The PDK used here is IHP SG13G2 with a modified .lib file: the timing, capacitance and power values were changed, while the .lef, .gds and wire RC files are unchanged. All results below are for the modified .lib, and differ from what the original PDK gives.

### config.mk
export PLATFORM = ihp-sg13g2
export DESIGN_NAME = divu_hilo_unit
export DESIGN_NICKNAME = d
export VERILOG_FILES = /design/src/rtl/divu_hilo_unit_pkg.sv /design/src/rtl/divu_step.sv /design/src/rtl/divu_hilo_unit.sv
export SDC_FILE = /design/constraint.sdc
export NUM_CORES = 1
export LEC_CHECK = 0
export BUFFER_PORTS_ARGS = -buffer_cell sg13g2_buf_4
export CAP_MARGIN = 30
export CELL_PAD_IN_SITES_DETAIL_PLACEMENT = 1
export CELL_PAD_IN_SITES_GLOBAL_PLACEMENT = 1
export CORE_UTILIZATION = 52
export DETAILED_ROUTE_END_ITERATION = 10
export LIB_FILES = /design/modified/sg13g2_stdcell_typ_1p20V_25C.lib
export PLACE_DENSITY = 0.85
export SYNTH_ARGS = -nofsm -noshare
export SYNTH_HDL_FRONTEND = slang
export SYNTH_SLANG_ARGS = --single-unit
export TNS_END_PERCENT = 20
### constraint.sdc
create_clock -name clk -period 6.7 [get_ports clk]
set_clock_uncertainty 0.2 [all_clocks]
set_input_delay 0.67 -clock clk [delete_from_list [all_inputs] [get_ports clk]]
set_output_delay 0.67 -clock clk [all_outputs]
set_load 0.1 [all_outputs]
### src/rtl/divu_hilo_unit_pkg.sv
// Shared constants for the unsigned divide unit with HI/LO result registers.
// Holds the function codes it shares with the ALU (DIVU/MFHI/MFLO), the FSM state
// encoding and the default operand width.
package divu_hilo_unit_pkg;

  localparam int unsigned DEF_WIDTH = 32;

  localparam logic [5:0] FN_DIVU = 6'd27;
  localparam logic [5:0] FN_MFHI = 6'd16;
  localparam logic [5:0] FN_MFLO = 6'd18;

  localparam logic [1:0] ST_IDLE = 2'd0;
  localparam logic [1:0] ST_RUN  = 2'd1;
  localparam logic [1:0] ST_DONE = 2'd2;

endpackage

### src/rtl/divu_step.sv
// One combinational restoring-division step.
// Ports:
//   rem_in       partial remainder before the step
//   dividend_bit next dividend bit, shifted in at the LSB
//   divisor      divisor
//   rem_out      partial remainder after the step
//   q_bit        quotient bit produced by the step
module divu_step
  import divu_hilo_unit_pkg::*;
#(
  parameter int unsigned WIDTH = DEF_WIDTH
) (
  input  logic [WIDTH-1:0] rem_in,
  input  logic             dividend_bit,
  input  logic [WIDTH-1:0] divisor,
  output logic [WIDTH-1:0] rem_out,
  output logic             q_bit
);

  logic [WIDTH:0] shifted;
  logic [WIDTH:0] trial;

  always_comb begin
    shifted = {rem_in, dividend_bit};
    trial   = shifted - {1'b0, divisor};
    // Unsigned compare instead of the trial sign bit keeps divide-by-zero well
    // defined (the shifted value always "fits" a zero divisor).
    q_bit   = (shifted >= {1'b0, divisor});
    rem_out = q_bit ? trial[WIDTH-1:0] : shifted[WIDTH-1:0];
  end

endmodule

### src/rtl/divu_hilo_unit.sv
// Multi-cycle unsigned divider with HI (remainder) / LO (quotient) registers.
// A DIVU code in IDLE captures A/B; WIDTH restoring steps follow, then one DONE
// cycle at whose closing edge HI/LO are written.
// Ports:
//   clk    rising-edge clock
//   rst    asynchronous reset, active low
//   ctrl   function code (DIVU starts, MFHI/MFLO select result, others no-op)
//   A, B   unsigned dividend / divisor
//   result HI for MFHI, LO for MFLO, zero otherwise (combinational)
//   busy   high in RUN and DONE
//   done   high for the single DONE cycle
module divu_hilo_unit
  import divu_hilo_unit_pkg::*;
#(
  parameter int unsigned WIDTH = DEF_WIDTH
) (
  input  logic             clk,
  input  logic             rst,
  input  logic [5:0]       ctrl,
  input  logic [WIDTH-1:0] A,
  input  logic [WIDTH-1:0] B,
  output logic [WIDTH-1:0] result,
  output logic             busy,
  output logic             done
);

  localparam int unsigned CW = (WIDTH > 1) ? $clog2(WIDTH) : 1;
  localparam logic [CW-1:0] CNT_LAST = CW'(WIDTH - 1);

  logic [1:0]       state, state_next;
  logic [CW-1:0]    count, count_next;
  logic [WIDTH-1:0] dvd, dvd_next;   // dividend, consumed MSB first by shifting left
  logic [WIDTH-1:0] dvs, dvs_next;
  logic [WIDTH-1:0] rem, rem_next;
  logic [WIDTH-1:0] quo, quo_next;
  logic [WIDTH-1:0] hi, hi_next;
  logic [WIDTH-1:0] lo, lo_next;

  logic [WIDTH-1:0] step_rem;
  logic             step_q;

  divu_step #(
    .WIDTH(WIDTH)
  ) u_step (
    .rem_in      (rem),
    .dividend_bit(dvd[WIDTH-1]),
    .divisor     (dvs),
    .rem_out     (step_rem),
    .q_bit       (step_q)
  );

  always_comb begin
    state_next = state;
    count_next = count;
    dvd_next   = dvd;
    dvs_next   = dvs;
    rem_next   = rem;
    quo_next   = quo;
    hi_next    = hi;
    lo_next    = lo;
    case (state)
      ST_IDLE: begin
        if (ctrl == FN_DIVU) begin
          dvd_next   = A;
          dvs_next   = B;
          rem_next   = '0;
          quo_next   = '0;
          count_next = '0;
          state_next = ST_RUN;
        end
      end
      ST_RUN: begin
        rem_next   = step_rem;
        quo_next   = {quo[WIDTH-2:0], step_q};
        dvd_next   = dvd << 1;
        count_next = count + 1'b1;
        if (count == CNT_LAST) state_next = ST_DONE;
      end
      ST_DONE: begin
        // DIVU here is deliberately ignored; only IDLE accepts a new operation.
        hi_next    = rem;
        lo_next    = quo;
        state_next = ST_IDLE;
      end
      default: state_next = ST_IDLE;
    endcase
  end

  always_ff @(posedge clk or negedge rst) begin
    if (!rst) begin
      state <= ST_IDLE;
      count <= '0;
      dvd   <= '0;
      dvs   <= '0;
      rem   <= '0;
      quo   <= '0;
      hi    <= '0;
      lo    <= '0;
    end else begin
      state <= state_next;
      count <= count_next;
      dvd   <= dvd_next;
      dvs   <= dvs_next;
      rem   <= rem_next;
      quo   <= quo_next;
      hi    <= hi_next;
      lo    <= lo_next;
    end
  end

  assign busy = (state != ST_IDLE);
  assign done = (state == ST_DONE);

  always_comb begin
    result = '0;
    case (ctrl)
      FN_MFHI: result = hi;
      FN_MFLO: result = lo;
      default: result = '0;
    endcase
  end

endmodule

### ihp-sg13g2_excerpts/config.mk
# Some lines of ihp-sg13g2/config.mk
# A value set with ?= is a default, which the design's own settings replace.
export DONT_USE_CELLS += \
sg13g2_lgcp_1 \
sg13g2_sighold \
sg13g2_slgcp_1 \
sg13g2_dfrbp_2
export IO_PLACER_V ?= Metal2
export IO_PLACER_H ?= Metal3
export CORE_MARGIN ?= 17.5
export PLACE_DENSITY ?= 0.65
export MIN_ROUTING_LAYER    ?= Metal2
export MAX_ROUTING_LAYER    ?= Metal5
### ihp-sg13g2_excerpts/tech.lef
# Some lines of ihp-sg13g2/lef/sg13g2_tech.lef
LAYER Metal1
  TYPE ROUTING ;
  DIRECTION HORIZONTAL ;
  PITCH 0.42 ;
  WIDTH 0.16 ;
END Metal1
LAYER Metal2
  TYPE ROUTING ;
  DIRECTION VERTICAL ;
  PITCH 0.48 ;
  WIDTH 0.20 ;
END Metal2
LAYER Metal3
  TYPE ROUTING ;
  DIRECTION HORIZONTAL ;
  PITCH 0.42 ;
  WIDTH 0.20 ;
END Metal3
LAYER Metal4
  TYPE ROUTING ;
  DIRECTION VERTICAL ;
  PITCH 0.48 ;
  WIDTH 0.20 ;
END Metal4
LAYER Metal5
  TYPE ROUTING ;
  DIRECTION HORIZONTAL ;
  PITCH 0.42 ;
  WIDTH 0.20 ;
END Metal5
# Some lines of ihp-sg13g2/lef/sg13g2_stdcell.lef
SITE CoreSite
  CLASS CORE ;
  SIZE 0.48 BY 3.78 ;
END CoreSite
### ihp-sg13g2_excerpts/setRC.tcl
# Some lines of ihp-sg13g2/setRC.tcl
# Resistance in kohm and capacitance in pF, per um of wire. Final timing uses extracted values instead.
set_layer_rc -layer Metal2 -resistance 2.53519E-03 -capacitance 1.69121E-04
set_layer_rc -layer Metal3 -resistance 1.54329E-03 -capacitance 1.82832E-04
set_layer_rc -layer Metal4 -resistance 6.31424E-04 -capacitance 1.66454E-04
set_layer_rc -layer Metal5 -resistance 6.84051E-04 -capacitance 8.57431E-05
set_wire_rc -signal -resistance 2.07259E-03 -capacitance 1.73072E-04
set_wire_rc -clock -resistance 2.48603E-03 -capacitance 1.44812E-04
### ihp-sg13g2_excerpts/modified/cells.lib
/* modified .lib: these are not the original PDK's values */
/* An excerpt, not the whole library; the values are the modified ones that the flow read. Cells:
   for some kinds of gate, the type with the most total area after synthesis of the first run. It
   also covers part of the worst setup path after synthesis of the first run. Some of that path's
   arcs have their delay table, with only the index points near the path's slews and loads. Where
   several tables fit an arc's edges, the slowest sets its delay; tables that set no delay on this
   path are left out. The other tables are samples, cut to their first index points. Other cells,
   attributes and tables are omitted. */
/* /design/modified/sg13g2_stdcell_typ_1p20V_25C.lib (modified) */
library (sg13g2_stdcell_typ_1p20V_25C) {
  delay_model : table_lookup;
  capacitive_load_unit (1,pf);
  leakage_power_unit : "1pW";
  time_unit : "1ns";
  voltage_unit : "1V";
  input_threshold_pct_fall : 50;
  input_threshold_pct_rise : 50;
  nom_voltage : 1.2;
  output_threshold_pct_fall : 50;
  output_threshold_pct_rise : 50;
  slew_lower_threshold_pct_fall : 20;
  slew_lower_threshold_pct_rise : 20;
  slew_upper_threshold_pct_fall : 80;
  slew_upper_threshold_pct_rise : 80;
  power_lut_template (POWER_7x7ds1) {
    variable_1 : input_transition_time;
    variable_2 : total_output_net_capacitance;
  }
  lu_table_template (TIMING_DELAY_7x7ds1) {
    variable_1 : input_net_transition;
    variable_2 : total_output_net_capacitance;
  }
  power_lut_template (passive_POWER_7x1ds1) {
    variable_1 : input_transition_time;
  }
  cell (sg13g2_a21o_2) {
    area : 14.5152;
    pin (X) {
      direction : "output";
      function : "((A1*A2)+B1)";
      timing () {
        related_pin : "A1";
        timing_sense : positive_unate;
        timing_type : combinational;
        when : "!B1";
        cell_fall (TIMING_DELAY_7x7ds1) {
          index_1 ("0.0186, 0.0966, 0.174");
          index_2 ("0.001, 0.0468");
          values ( \
            "0.211426, 0.350181", \
            "0.267314, 0.406806", \
            "0.308874, 0.4511" \
          );
        }
      }
    }
    pin (A1) {
      direction : "input";
      capacitance : 0.00298569;
    }
    pin (A2) {
      direction : "input";
      capacitance : 0.00297915;
    }
    pin (B1) {
      direction : "input";
      capacitance : 0.00283099;
    }
  }
  cell (sg13g2_a21oi_1) {
    area : 9.072;
    cell_leakage_power : 122.49;
    pin (Y) {
      direction : "output";
      function : "!((A1*A2)+B1)";
    }
    pin (A1) {
      direction : "input";
      capacitance : 0.00310434;
    }
    pin (A2) {
      direction : "input";
      capacitance : 0.00314097;
    }
    pin (B1) {
      direction : "input";
      capacitance : 0.00296464;
    }
  }
  cell (sg13g2_a221oi_1) {
    area : 14.5152;
    pin (Y) {
      direction : "output";
      function : "!((A1*A2)+(B1*B2)+C1)";
      timing () {
        related_pin : "A1";
        timing_sense : negative_unate;
        timing_type : combinational;
        when : "(A2 * !B1 * !B2 * !C1)";
        cell_fall (TIMING_DELAY_7x7ds1) {
          index_1 ("0.0966, 0.174, 0.3294");
          index_2 ("0.001, 0.0234");
          values ( \
            "0.159124, 0.352212", \
            "0.203329, 0.422278", \
            "0.268111, 0.536032" \
          );
        }
      }
    }
    pin (A1) {
      direction : "input";
      capacitance : 0.00305555;
    }
    pin (A2) {
      direction : "input";
      capacitance : 0.00309254;
    }
    pin (B1) {
      direction : "input";
      capacitance : 0.00301227;
    }
    pin (B2) {
      direction : "input";
      capacitance : 0.00311121;
    }
    pin (C1) {
      direction : "input";
      capacitance : 0.00294158;
    }
  }
  cell (sg13g2_and2_1) {
    area : 9.072;
    cell_leakage_power : 134.858;
    pin (X) {
      direction : "output";
      function : "(A*B)";
      timing () {
        related_pin : "A";
        timing_sense : positive_unate;
        timing_type : combinational;
        cell_rise (TIMING_DELAY_7x7ds1) {
          index_1 ("0.0186, 0.0966, 0.174");
          index_2 ("0.001, 0.0234, 0.039");
          values ( \
            "0.0855238, 0.174256, 0.230633", \
            "0.127048, 0.217036, 0.273315", \
            "0.154298, 0.245352, 0.301922" \
          );
        }
      }
    }
    pin (A) {
      direction : "input";
      capacitance : 0.00261884;
    }
    pin (B) {
      direction : "input";
      capacitance : 0.0026122;
    }
  }
  cell (sg13g2_buf_1) {
    area : 7.2576;
    cell_leakage_power : 168.785;
    pin (X) {
      direction : "output";
      function : "A";
    }
    pin (A) {
      direction : "input";
      capacitance : 0.00224076;
    }
  }
  cell (sg13g2_buf_16) {
    area : 45.36;
    pin (X) {
      direction : "output";
      function : "A";
      timing () {
        related_pin : "A";
        timing_sense : positive_unate;
        timing_type : combinational;
        cell_rise (TIMING_DELAY_7x7ds1) {
          index_1 ("0.0186, 0.0966, 0.174");
          index_2 ("0.001, 0.3744, 0.624");
          values ( \
            "0.107462, 0.249489, 0.334086", \
            "0.179731, 0.32405, 0.408468", \
            "0.22661, 0.374799, 0.458844" \
          );
        }
      }
    }
    pin (A) {
      direction : "input";
      capacitance : 0.0168794;
    }
  }
  cell (sg13g2_dfrbpq_1) {
    area : 48.9888;
    cell_leakage_power : 561.568;
    pin (Q) {
      direction : "output";
      function : "IQ";
      timing () {
        related_pin : "CLK";
        timing_sense : non_unate;
        timing_type : rising_edge;
        cell_rise (TIMING_DELAY_7x7ds1) {
          index_1 ("0.0186, 0.0966, 0.174");
          index_2 ("0.001, 0.0234");
          values ( \
            "0.182885, 0.259221", \
            "0.226843, 0.303851", \
            "0.256876, 0.333742" \
          );
        }
      }
    }
    pin (CLK) {
      direction : "input";
      capacitance : 0.00285277;
      internal_power () {
        rise_power (passive_POWER_7x1ds1) {
          index_1 ("0.0186, 0.0966");
          values ( \
            "0.0110468, 0.0106605" \
          );
        }
      }
    }
    pin (D) {
      direction : "input";
      capacitance : 0.00146221;
    }
    pin (RESET_B) {
      direction : "input";
      capacitance : 0.00523926;
    }
    ff (IQ,IQN) {
      clear : "RESET_B'";
      clocked_on : "CLK";
      next_state : "D";
    }
  }
  cell (sg13g2_inv_1) {
    area : 5.4432;
    cell_leakage_power : 70.5636;
    pin (Y) {
      direction : "output";
      function : "!(A)";
      timing () {
        related_pin : "A";
        timing_sense : negative_unate;
        timing_type : combinational;
        cell_rise (TIMING_DELAY_7x7ds1) {
          index_1 ("0.0186, 0.0966");
          index_2 ("0.001, 0.0234, 0.039");
          values ( \
            "0.0372221, 0.153663, 0.231928", \
            "0.0720985, 0.230556, 0.311939" \
          );
        }
      }
    }
    pin (A) {
      direction : "input";
      capacitance : 0.00346961;
    }
  }
  cell (sg13g2_mux2_1) {
    area : 18.144;
    cell_leakage_power : 359.655;
    pin (X) {
      direction : "output";
      function : "(!S*A0)+(S*A1)";
      timing () {
        related_pin : "A0";
        timing_sense : positive_unate;
        timing_type : combinational;
        cell_rise (TIMING_DELAY_7x7ds1) {
          index_1 ("0.0186, 0.0966, 0.174");
          index_2 ("0.001, 0.0234");
          values ( \
            "0.125975, 0.238582", \
            "0.182603, 0.295741", \
            "0.221138, 0.3357" \
          );
        }
      }
    }
    pin (A0) {
      direction : "input";
      capacitance : 0.00330885;
    }
    pin (A1) {
      direction : "input";
      capacitance : 0.00343269;
    }
    pin (S) {
      direction : "input";
      capacitance : 0.00600987;
    }
  }
  cell (sg13g2_nand2_1) {
    area : 7.2576;
    cell_leakage_power : 151.929;
    pin (Y) {
      direction : "output";
      function : "!(A*B)";
      internal_power () {
        related_pin : "B";
        rise_power (POWER_7x7ds1) {
          index_1 ("0.0186, 0.0966, 0.174");
          index_2 ("0.001, 0.0234, 0.039");
          values ( \
            "0.00180306, 0.00193944, 0.00191662", \
            "0.00166205, 0.00181361, 0.00181841", \
            "0.00176959, 0.00175661, 0.00179091" \
          );
        }
      }
    }
    pin (A) {
      direction : "input";
      capacitance : 0.00265506;
    }
    pin (B) {
      direction : "input";
      capacitance : 0.00273987;
    }
  }
  cell (sg13g2_nand2b_2) {
    area : 14.5152;
    pin (Y) {
      direction : "output";
      function : "!(!A_N*B)";
      timing () {
        related_pin : "A_N";
        timing_sense : positive_unate;
        timing_type : combinational;
        cell_rise (TIMING_DELAY_7x7ds1) {
          index_1 ("0.0186, 0.0966");
          index_2 ("0.001, 0.0468");
          values ( \
            "0.106604, 0.213881", \
            "0.168483, 0.276747" \
          );
        }
      }
    }
    pin (A_N) {
      direction : "input";
      capacitance : 0.00202371;
    }
    pin (B) {
      direction : "input";
      capacitance : 0.00516641;
    }
  }
  cell (sg13g2_nor2b_1) {
    area : 9.072;
    cell_leakage_power : 132.863;
    pin (Y) {
      direction : "output";
      function : "!(A+!B_N)";
      timing () {
        related_pin : "A";
        timing_sense : negative_unate;
        timing_type : combinational;
        cell_rise (TIMING_DELAY_7x7ds1) {
          index_1 ("0.0186, 0.0966, 0.174");
          index_2 ("0.001, 0.0234, 0.039");
          values ( \
            "0.0427396, 0.203386, 0.31249", \
            "0.0704875, 0.246066, 0.355308", \
            "0.0854457, 0.28653, 0.397496" \
          );
        }
      }
    }
    pin (A) {
      direction : "input";
      capacitance : 0.00254343;
    }
    pin (B_N) {
      direction : "input";
      capacitance : 0.00197136;
    }
  }
  cell (sg13g2_o21ai_1) {
    area : 9.072;
    cell_leakage_power : 187.427;
    pin (Y) {
      direction : "output";
      function : "!((A1+A2)*B1)";
      timing () {
        related_pin : "B1";
        timing_sense : negative_unate;
        timing_type : combinational;
        when : "(!A1 * A2)";
        cell_fall (TIMING_DELAY_7x7ds1) {
          index_1 ("0.174, 0.3294, 0.6408");
          index_2 ("0.001, 0.0234");
          values ( \
            "0.0735807, 0.234416", \
            "0.0902446, 0.295833", \
            "0.111737, 0.384416" \
          );
        }
      }
      internal_power () {
        related_pin : "B1";
        rise_power (POWER_7x7ds1) {
          index_1 ("0.0186, 0.0966");
          index_2 ("0.001, 0.0234");
          values ( \
            "0.00117378, 0.00152972", \
            "0.00106748, 0.00136613" \
          );
        }
      }
    }
    pin (A1) {
      direction : "input";
      capacitance : 0.00337155;
    }
    pin (A2) {
      direction : "input";
      capacitance : 0.0033406;
    }
    pin (B1) {
      direction : "input";
      capacitance : 0.00320963;
    }
  }
  cell (sg13g2_or4_1) {
    area : 14.5152;
    cell_leakage_power : 210.985;
    pin (X) {
      direction : "output";
      function : "(A+B+C+D)";
      timing () {
        related_pin : "C";
        timing_sense : positive_unate;
        timing_type : combinational;
        cell_fall (TIMING_DELAY_7x7ds1) {
          index_1 ("0.0966, 0.174, 0.3294");
          index_2 ("0.001, 0.0234");
          values ( \
            "0.389486, 0.56666", \
            "0.432859, 0.611767", \
            "0.501873, 0.686832" \
          );
        }
      }
    }
    pin (A) {
      direction : "input";
      capacitance : 0.00289839;
    }
    pin (B) {
      direction : "input";
      capacitance : 0.00279681;
    }
    pin (C) {
      direction : "input";
      capacitance : 0.00276012;
    }
    pin (D) {
      direction : "input";
      capacitance : 0.00266816;
    }
  }
  cell (sg13g2_xnor2_1) {
    area : 14.5152;
    cell_leakage_power : 206.453;
    pin (Y) {
      direction : "output";
      function : "!(A^B)";
      timing () {
        related_pin : "A";
        timing_sense : non_unate;
        timing_type : combinational;
        cell_rise (TIMING_DELAY_7x7ds1) {
          index_1 ("0.0186, 0.0966");
          index_2 ("0.001, 0.0234");
          values ( \
            "0.0892096, 0.305721", \
            "0.134378, 0.358476" \
          );
        }
      }
    }
    pin (A) {
      direction : "input";
      capacitance : 0.00663371;
    }
    pin (B) {
      direction : "input";
      capacitance : 0.00600421;
    }
  }
}
# results with the modified .lib
==> Cells and area after synthesis of the first run, for the excerpt's cell types <==
{ "synth_cell_usage": {"columns": ["cell", "n", "total_area_um2"], "rows": [
  ["dfrbpq_1", 199, 9748.8],
  ["o21ai_1", 196, 1778.1],
  ["nand2_1", 122, 885.4],
  ["mux2_1", 45, 816.5],
  ["a21oi_1", 83, 753.0],
  ["xnor2_1", 41, 595.1],
  ["nor2b_1", 58, 526.2],
  ["buf_1", 71, 515.3],
  ["and2_1", 38, 344.7],
  ["inv_1", 61, 332.0],
  ["a221oi_1", 10, 145.2],
  ["or4_1", 9, 130.6],
  ["buf_16", 1, 45.4],
  ["nand2b_2", 2, 29.0],
  ["a21o_2", 1, 14.5],
  ["types not in the excerpt (21)", 292, 3020.7],
  ["all cells", 1229, 19680.5]
]} }

==> Slew, load and delay along the worst setup path after synthesis of the first run <==
No wires, ideal clock.
{ "synth_path_start": {"kind": "register to register", "launch_clock_arrival_ns": 0.0000} }
{ "synth_path_arcs": {"columns": ["cell", "arc", "edges", "input_slew_ns", "load_cap_pF", "cell_delay_ns", "out_arrival_ns"], "rows": [
  ["dfrbpq_1", "CLK -> Q", "rise -> rise", 0.0000, 0.0172, 0.2274, 0.2274],
  ["buf_16", "A -> X", "rise -> rise", 0.0926, 0.0234, 0.1847, 0.4121],
  ["nand2b_2", "A_N -> Y", "rise -> rise", 0.0447, 0.0118, 0.1526, 0.5647],
  ["a221oi_1", "B2 -> Y", "rise -> fall", 0.0665, 0.0053, 0.1590, 0.7236],
  ["or4_1", "C -> X", "fall -> fall", 0.1612, 0.0030, 0.4420, 1.1656],
  ["a221oi_1", "B2 -> Y", "fall -> rise", 0.0884, 0.0090, 0.3732, 1.5388],
  ["o21ai_1", "B1 -> Y", "rise -> fall", 0.3321, 0.0090, 0.1641, 1.7029],
  ["a21o_2", "A1 -> X", "fall -> fall", 0.1346, 0.0152, 0.3313, 2.0342],
  ["a21oi_2", "A2 -> Y", "fall -> rise", 0.0891, 0.0152, 0.2168, 2.2510],
  ["a221oi_1", "A1 -> Y", "rise -> fall", 0.1720, 0.0027, 0.2188, 2.4698],
  ["or4_1", "C -> X", "fall -> fall", 0.1668, 0.0111, 0.5097, 2.9795],
  ["or4_1", "D -> X", "fall -> fall", 0.1405, 0.0028, 0.3801, 3.3596],
  ["a21o_1", "A1 -> X", "fall -> fall", 0.0862, 0.0027, 0.2234, 3.5830],
  ["nand4_1", "B -> Y", "fall -> rise", 0.0516, 0.0014, 0.0703, 3.6533]
]} }
{ "synth_path_end": {"arrival_time_ns": 3.6533, "required_ns": 6.3470, "path_slack_ns": 2.6937} }

# results with the modified .lib
==> flow_summary.yaml, run 1 <==
cells_and_area:
  final_layout_size_suffix_gt1_frac: 0.1247
  n_antenna_cell: 0
  fin_nets: 1510
  seq_area_um2: 9749
  final_cell_mix: "199 x dfrbpq_1, 196 x o21ai_1, 127 x buf_1, 122 x nand2_1, 105 x buf_4"
  area_delta_synth_final_pct: 17.59
  layout_commonest_cell: "dfrbpq_1"
  fill_cells: 2393
  multiInputGateArea_um2: 8511
synthesis:
  yosys.cell_types.count: 36
  seq_area_frac_synth: 0.4954
  syn-cell-area_um2: 19680
  synth_top_area_share: 0.4954
  synth_area_per_cell_um2: 16.01
  ys_top_cells_by_area: "dfrbpq_1 50%, o21ai_1 9.0%, nand2_1 4.5%"
  yosys.area.top_type: "dfrbpq_1"
  syn_inst: 1229
  yosysWarnings: 1
  synthesis.nets: 1301
  synth-seq-cells: 199
global_route:
  grt_overflow_total: 0
  grt_max_degree: 17
  grt.total_usage: 0.1070
  grt_first_pass_wirelength_um: 66820
  antenna_found_initial: 0
  first_global_vias: 9705
power_and_ir_drop:
  clockPowerShare: 0.216
  p_leak_nw: 1569
  combPwrFrac: 0.272
  switching_share: 0.3037
  p_int_mw: 3.302
  p_seq_frac: 0.512
  peakVddDrop_mv: 2.574
  powerDensity_nw_per_um2: 205.0
  switchingPower_mw: 1.441
sta:
  fmax_ghz: 0.2001
  slew_headroom: 0.6190
  setup_viol_count_final: 0
  worst_slack_ps: 1704
  drv_fanout: 1
  rsz0062_at_grt: "no"
  fin_crit_ps: 4996
  tns_ps: 0
  hold_viol_final: 0
  fin_crit_sh: 0.7457
  drv_slew: 0
  tightest_slew_ps: 955.2
cts:
  cts_setup_buffers: 0
  cts_buffers: 49
  clock_path_buffers: 3
  cts.sinks: 199
  cts_resized: 0
  cts-root-buf: "buf_8"
  cts_max_level: 5
  ctsHoldBuffers: 31
  clk_pin_slew_ps: 70
  cts_tree: "built"
  insertion_delay_ps: 830
run_status:
  outcome: "finished, violations left"
  violations: "fanout limit"
worst_setup_path:
  cp-start-kind: "flop"
  worstSetupPathType: "flop to flop"
  worstPathArrival_ps: 5470
  cp.required_ps: 7170
  critPathMaxFanout: 6
  end_kind: "flop"
route:
  routedWlPerCell_um: 29.09
  drtIter0Drc: 532
  avgViaCountPerCell: 6.365
  post-route-drc-count: 0
  ant_nets: 0
  firstDrtPassIters: 4
  route.vias.total: 9185
  wl_um: 41980
floorplan:
  dieArea_um2: 52690
  fp.dieW_um: 229.5
  ios: 106
  initial_core_util: 0.5265
  tapCellCount: 0
  die_h_um: 229.5
  rows: 51
  core_um2: 37380
placed_design:
  hpwl_um: 30990
  io_buffers: 105
  place.gp.congestion: 0.5063
  dp_slack_ps: 1954
job:
  maxCapViolCount: 0
min_path:
  hold_class: "input pin to flop"
logic make-up after synthesis:
| family | Yosys count | synth area share |
|---|---|---|
| AO/OA/AOI/OAI | 312 | 0.1512 |
| XOR/XNOR | 61 | 0.04499 |
| buffers and inverters | 169 | 0.07219 |
| flip-flops | 199 | 0.4954 |
| multiplexers | 45 | 0.04149 |
| AND/OR/NAND/NOR | 443 | 0.1948 |
area by class of cell:
class,instances,share of cell area
multi-input combinational,861,0.3678
clock buffer,56,0.06774
inverter,63,0.01497
timing repair buffer,264,0.1283
sequential,199,0.4212
metrics by stage:
step	utilization	hold WS [ps]	instances	total power [mW]	instance area [um2]
CTS	0.6186	2.163	1442	4.729	23130
global route	0.6191	0.1615	1443	4.987	23140
global placement	0.5631	140.2	1355	3.612	21050
detailed placement	0.5631	146.8	1355	3.692	21050
floorplan	-	125.5	1229	3.384	19680
finish	0.6191	39.23	1443	4.744	23140
per-layer routing:
metal   track usage  up-vias  wire [um]  share of wire
Metal2       0.2845     4304      23950           0.57
Metal4     0.002649        0       1071          0.026
Metal1            -     4715          -              -
Metal3       0.1543      166      16960           0.40
Metal5            0        -          0              0
worst paths after layout:
| path | startpoint | endpoint | slack [ps] | cells after the start |
|---|---|---|---|---|
| setup reg to reg | dvd[31]$_DFFE_PN0P_ | rem[28]$_DFFE_PN0P_ | 1700 | 12 |
| hold reg to reg | lo[2]$_DFFE_PN0P_ | lo[2]$_DFFE_PN0P_ | 170 | 2 |
| hold / removal | A[16] | dvd[16]$_DFFE_PN0P_ | 40 | 4 |
| min in group asynchronous | rst | dvs[17]$_DFFE_PN0P_ | 760 | 2 |
| setup / recovery | dvd[31]$_DFFE_PN0P_ | rem[28]$_DFFE_PN0P_ | 1700 | 12 |
| max in group asynchronous | rst | dvs[1]$_DFFE_PN0P_ | 3430 | 6 |
synth_stat cells, drive strengths merged:
| cell | n |
|---|---|
| dfrbpq | 199 |
| o21ai | 196 |
| nand2 | 122 |
| buf | 106 |
| a21oi | 93 |
| nand3 | 67 |
| inv | 63 |
| nor2 | 62 |
| nor2b | 58 |
| mux2 | 45 |
| nand2b | 42 |
| xnor2 | 41 |
| and2 | 38 |
| xor2 | 20 |
| nor3 | 17 |
| a221oi | 10 |
| or4 | 9 |
| a22oi | 7 |
| a21o | 6 |
| nand4 | 6 |
| nand3b | 5 |
| nor4 | 5 |
| or2 | 5 |
| and3 | 3 |
| and4 | 2 |
| or3 | 2 |
power by group through the flow:
stage	Sequential (mW)	Combinational [mW]	Clock, mW
2_1_floorplan	2.32	1.06	0
5_1_grt	2.47	1.44	1.08
3_3_place_gp	2.44	1.17	0
3_5_place_dp	2.46	1.24	0
4_1_cts	2.43	1.27	1.03
6_report	2.43	1.29	1.02
worst max-delay path, stage by stage, from the launching register on:
cell and delay [ps]:
dfrbpq_1 270, nand2b_1 250, a21oi_1 320, o21ai_1 280, a221oi_1 910, o21ai_1 340
a21o_2 410, a221oi_1 640, or4_1 490, and4_1 220, a22oi_1 140, xnor2_1 250
o21ai_1 120
sequential cells by signal (all words and copies together) (netlist names):
signal,flops
lo,32
dvd,32
state,2
count,5
dvs,32
quo,32
hi,32
rem,32
(Power assumes the default switching activity.)
==> inputs of run 2 (changes only) <==
--- a/config.mk
+++ b/config.mk
@@ -9,10 +9,10 @@
 export CAP_MARGIN = 30
 export CELL_PAD_IN_SITES_DETAIL_PLACEMENT = 1
 export CELL_PAD_IN_SITES_GLOBAL_PLACEMENT = 1
-export CORE_UTILIZATION = 52
+export CORE_UTILIZATION = 48
 export DETAILED_ROUTE_END_ITERATION = 10
 export LIB_FILES = /design/modified/sg13g2_stdcell_typ_1p20V_25C.lib
-export PLACE_DENSITY = 0.85
+export PLACE_DENSITY = 0.79
 export SYNTH_ARGS = -nofsm -noshare
 export SYNTH_HDL_FRONTEND = slang
 export SYNTH_SLANG_ARGS = --single-unit
==> constraint.sdc (replaced) <==
create_clock -name clk -period 4.8 [get_ports clk]
set_clock_uncertainty 0.2 [all_clocks]
set_input_delay 0.48 -clock clk [delete_from_list [all_inputs] [get_ports clk]]
set_output_delay 0.48 -clock clk [all_outputs]
set_load 0.1 [all_outputs]
# results with the modified .lib
==> run 2 against run 1 <==
Compared with the run above: sequential share of layout area decreased by 1.2 points; maximum frequency increased by 10%; critical endpoint unchanged; register-to-register slack worse by 1400 ps; largest power group unchanged; the flow still finishes with violations (fanout limit); critical path depth stayed put; die area increased by 7.0%.
==> flow_summary.yaml, run 2 (same netlist as run 1, synthesis figures left out) <==
run_status:
  outcome: "finished, violations left"
  violations: "fanout limit"
cts:
  cts_max_level: 5
  cts_buffers: 49
  cts-root-buf: "buf_8"
  cts.sinks: 199
  clock_path_buffers: 3
  insertion_delay_ps: 820
  clk_pin_slew_ps: 60
  cts_tree: "built"
worst_setup_path:
  critPathMaxFanout: 7
  worstPathArrival_ps: 5010
  cp.required_ps: 5270
  rr_endpoint: "rem[28]$_DFFE_PN0P_"
  cp-start-kind: "flop"
  reg2reg_from: "dvs[11]$_DFFE_PN0P_"
  worstSetupPathType: "flop to flop"
  ff2ff_setup_slack_ps: 260
  r2r_cells: 12
  end_kind: "flop"
cells_and_area:
  fin_cells: 1493
  final_cell_mix: "199 x dfrbpq_1, 196 x o21ai_1, 141 x buf_1, 122 x nand2_1, 106 x buf_4"
  n_antenna_cell: 0
  fin_util: 0.5883
  fin_nets: 1560
  layout_commonest_cell: "dfrbpq_1"
  area_delta_synth_final_pct: 21.02
  fin_area_um2: 23820
  final_layout_size_suffix_gt1_frac: 0.1232
floorplan:
  tapCellCount: 0
  core_um2: 40480
  die_h_um: 237.5
  dieArea_um2: 56400
  rows: 53
  initial_core_util: 0.4861
  ios: 106
  fp.dieW_um: 237.5
placed_design:
  io_buffers: 105
  dp_slack_ps: 153.4
  placedCellCount: 1368
  place.gp.congestion: 0.4986
  hpwl_um: 31570
  dpl_cell_area_um2: 21150
power_and_ir_drop:
  p_int_mw: 4.638
  combPwrFrac: 0.277
  switchingPower_mw: 2.008
  p_seq_frac: 0.509
  switching_share: 0.3020
  powerDensity_nw_per_um2: 279.1
  power_mw: 6.648
  clockPowerShare: 0.214
  peakVddDrop_mv: 14.38
  p_leak_nw: 1866
sta:
  slew_headroom: 0.7213
  drv_fanout: 1
  drv_slew: 0
  worst_slack_ps: 263.0
  fmax_ghz: 0.2204
  fin_crit_sh: 0.9452
  tns_ps: 0
  hold_viol_final: 0
  holdWs_ps: 164.4
  setup_viol_count_final: 0
  rsz0062_at_grt: "yes"
  fin_crit_ps: 4537
  tightest_slew_ps: 698.8
route:
  post-route-drc-count: 0
  firstDrtPassIters: 4
  routedWlPerCell_um: 28.61
  drtIter0Drc: 493
  route.vias.total: 9402
  ant_nets: 0
  avgViaCountPerCell: 6.297
  wl_um: 42720
job:
  maxCapViolCount: 0
global_route:
  first_global_vias: 9936
  antenna_found_initial: 0
  metal3_usage: 0.1506
  grt.busiest_layer: "Metal2"
  grt_overflow_total: 0
  grt_util_metal4: 0.00007727
  grt_max_degree: 17
  grt.total_usage: 0.1011
  grt_first_pass_wirelength_um: 67420
  grt_util_metal2: 0.2651
min_path:
  holdPathStages: 2
  min_from: "lo[3]$_DFFE_PN0P_"
  hold_path_end: "lo[3]$_DFFE_PN0P_"
  hold_class: "flop to flop"
## run 2: cell count changes in the layout (fill, tap and decap cells not counted), sizes merged
cell	change
dlygate4sd3	+33
buf	+17
## run 2: timing repair
| item | 4_1_cts | 5_1_grt |
|---|---|---|
| endpoints found under the setup margin | 0 | 18 |
| hold buffers | 65 | 0 |
| gates resized for setup | 0 | 4 |
| setup buffers | 0 | 4 |
| endpoints found under the hold margin | 65 | 0 |
## run 2: final cells by class
| class | instances | area, um2 |
|---|---|---|
| Inverter | 63 | 346.6 |
| Clock buffer | 56 | 1568 |
| Sequential cell | 199 | 9749 |
| Multi-Input combinational cell | 861 | 8513 |
| Fill cell | 2638 | 16670 |
| Timing Repair Buffer | 314 | 3642 |
## run 2: layer usage
layer   vias to the layer above  wire [um]
Metal1                     4817          -
Metal3                      180      17600
Metal5                        -         21
Metal2                     4403      24120
Metal4                        2        980
## run 2: worst max-delay path: stages (launching register included)
cell,delay [ps]
dfrbpq_1,300
nand2b_2,280
a221oi_1,420
or4_1,400
a221oi_1,240
nand3_1,180
a21oi_2,210
o21ai_1,340
a22oi_1,350
or4_2,840
a22oi_1,310
xnor2_1,230
o21ai_1,100
## run 2: worst max-delay path by stage
stage / slack, ps / to / cells past startpoint / startpoint
finish: 260 / rem[28]$_DFFE_PN0P_ / 12 / dvs[11]$_DFFE_PN0P_
global route: -10 / rem[28]$_DFFE_PN0P_ / 12 / dvd[31]$_DFFE_PN0P_
CTS: 40 / rem[8]$_DFFE_PN0P_ / 13 / dvs[11]$_DFFE_PN0P_
detailed placement: 150 / rem[8]$_DFFE_PN0P_ / 13 / dvs[11]$_DFFE_PN0P_
global placement: 350 / rem[10]$_DFFE_PN0P_ / 13 / dvs[11]$_DFFE_PN0P_
floorplan: 790 / rem[27]$_DFFE_PN0P_ / 13 / dvs[11]$_DFFE_PN0P_
## run 2: power by group through the flow
stage | Sequential, mW | Clock, mW | Combinational [mW]
finish | 3.39 | 1.42 | 1.84
CTS | 3.39 | 1.44 | 1.80
floorplan | 3.24 | 0 | 1.48
detailed placement | 3.43 | 0 | 1.75
global route | 3.44 | 1.51 | 2.06
global placement | 3.41 | 0 | 1.67
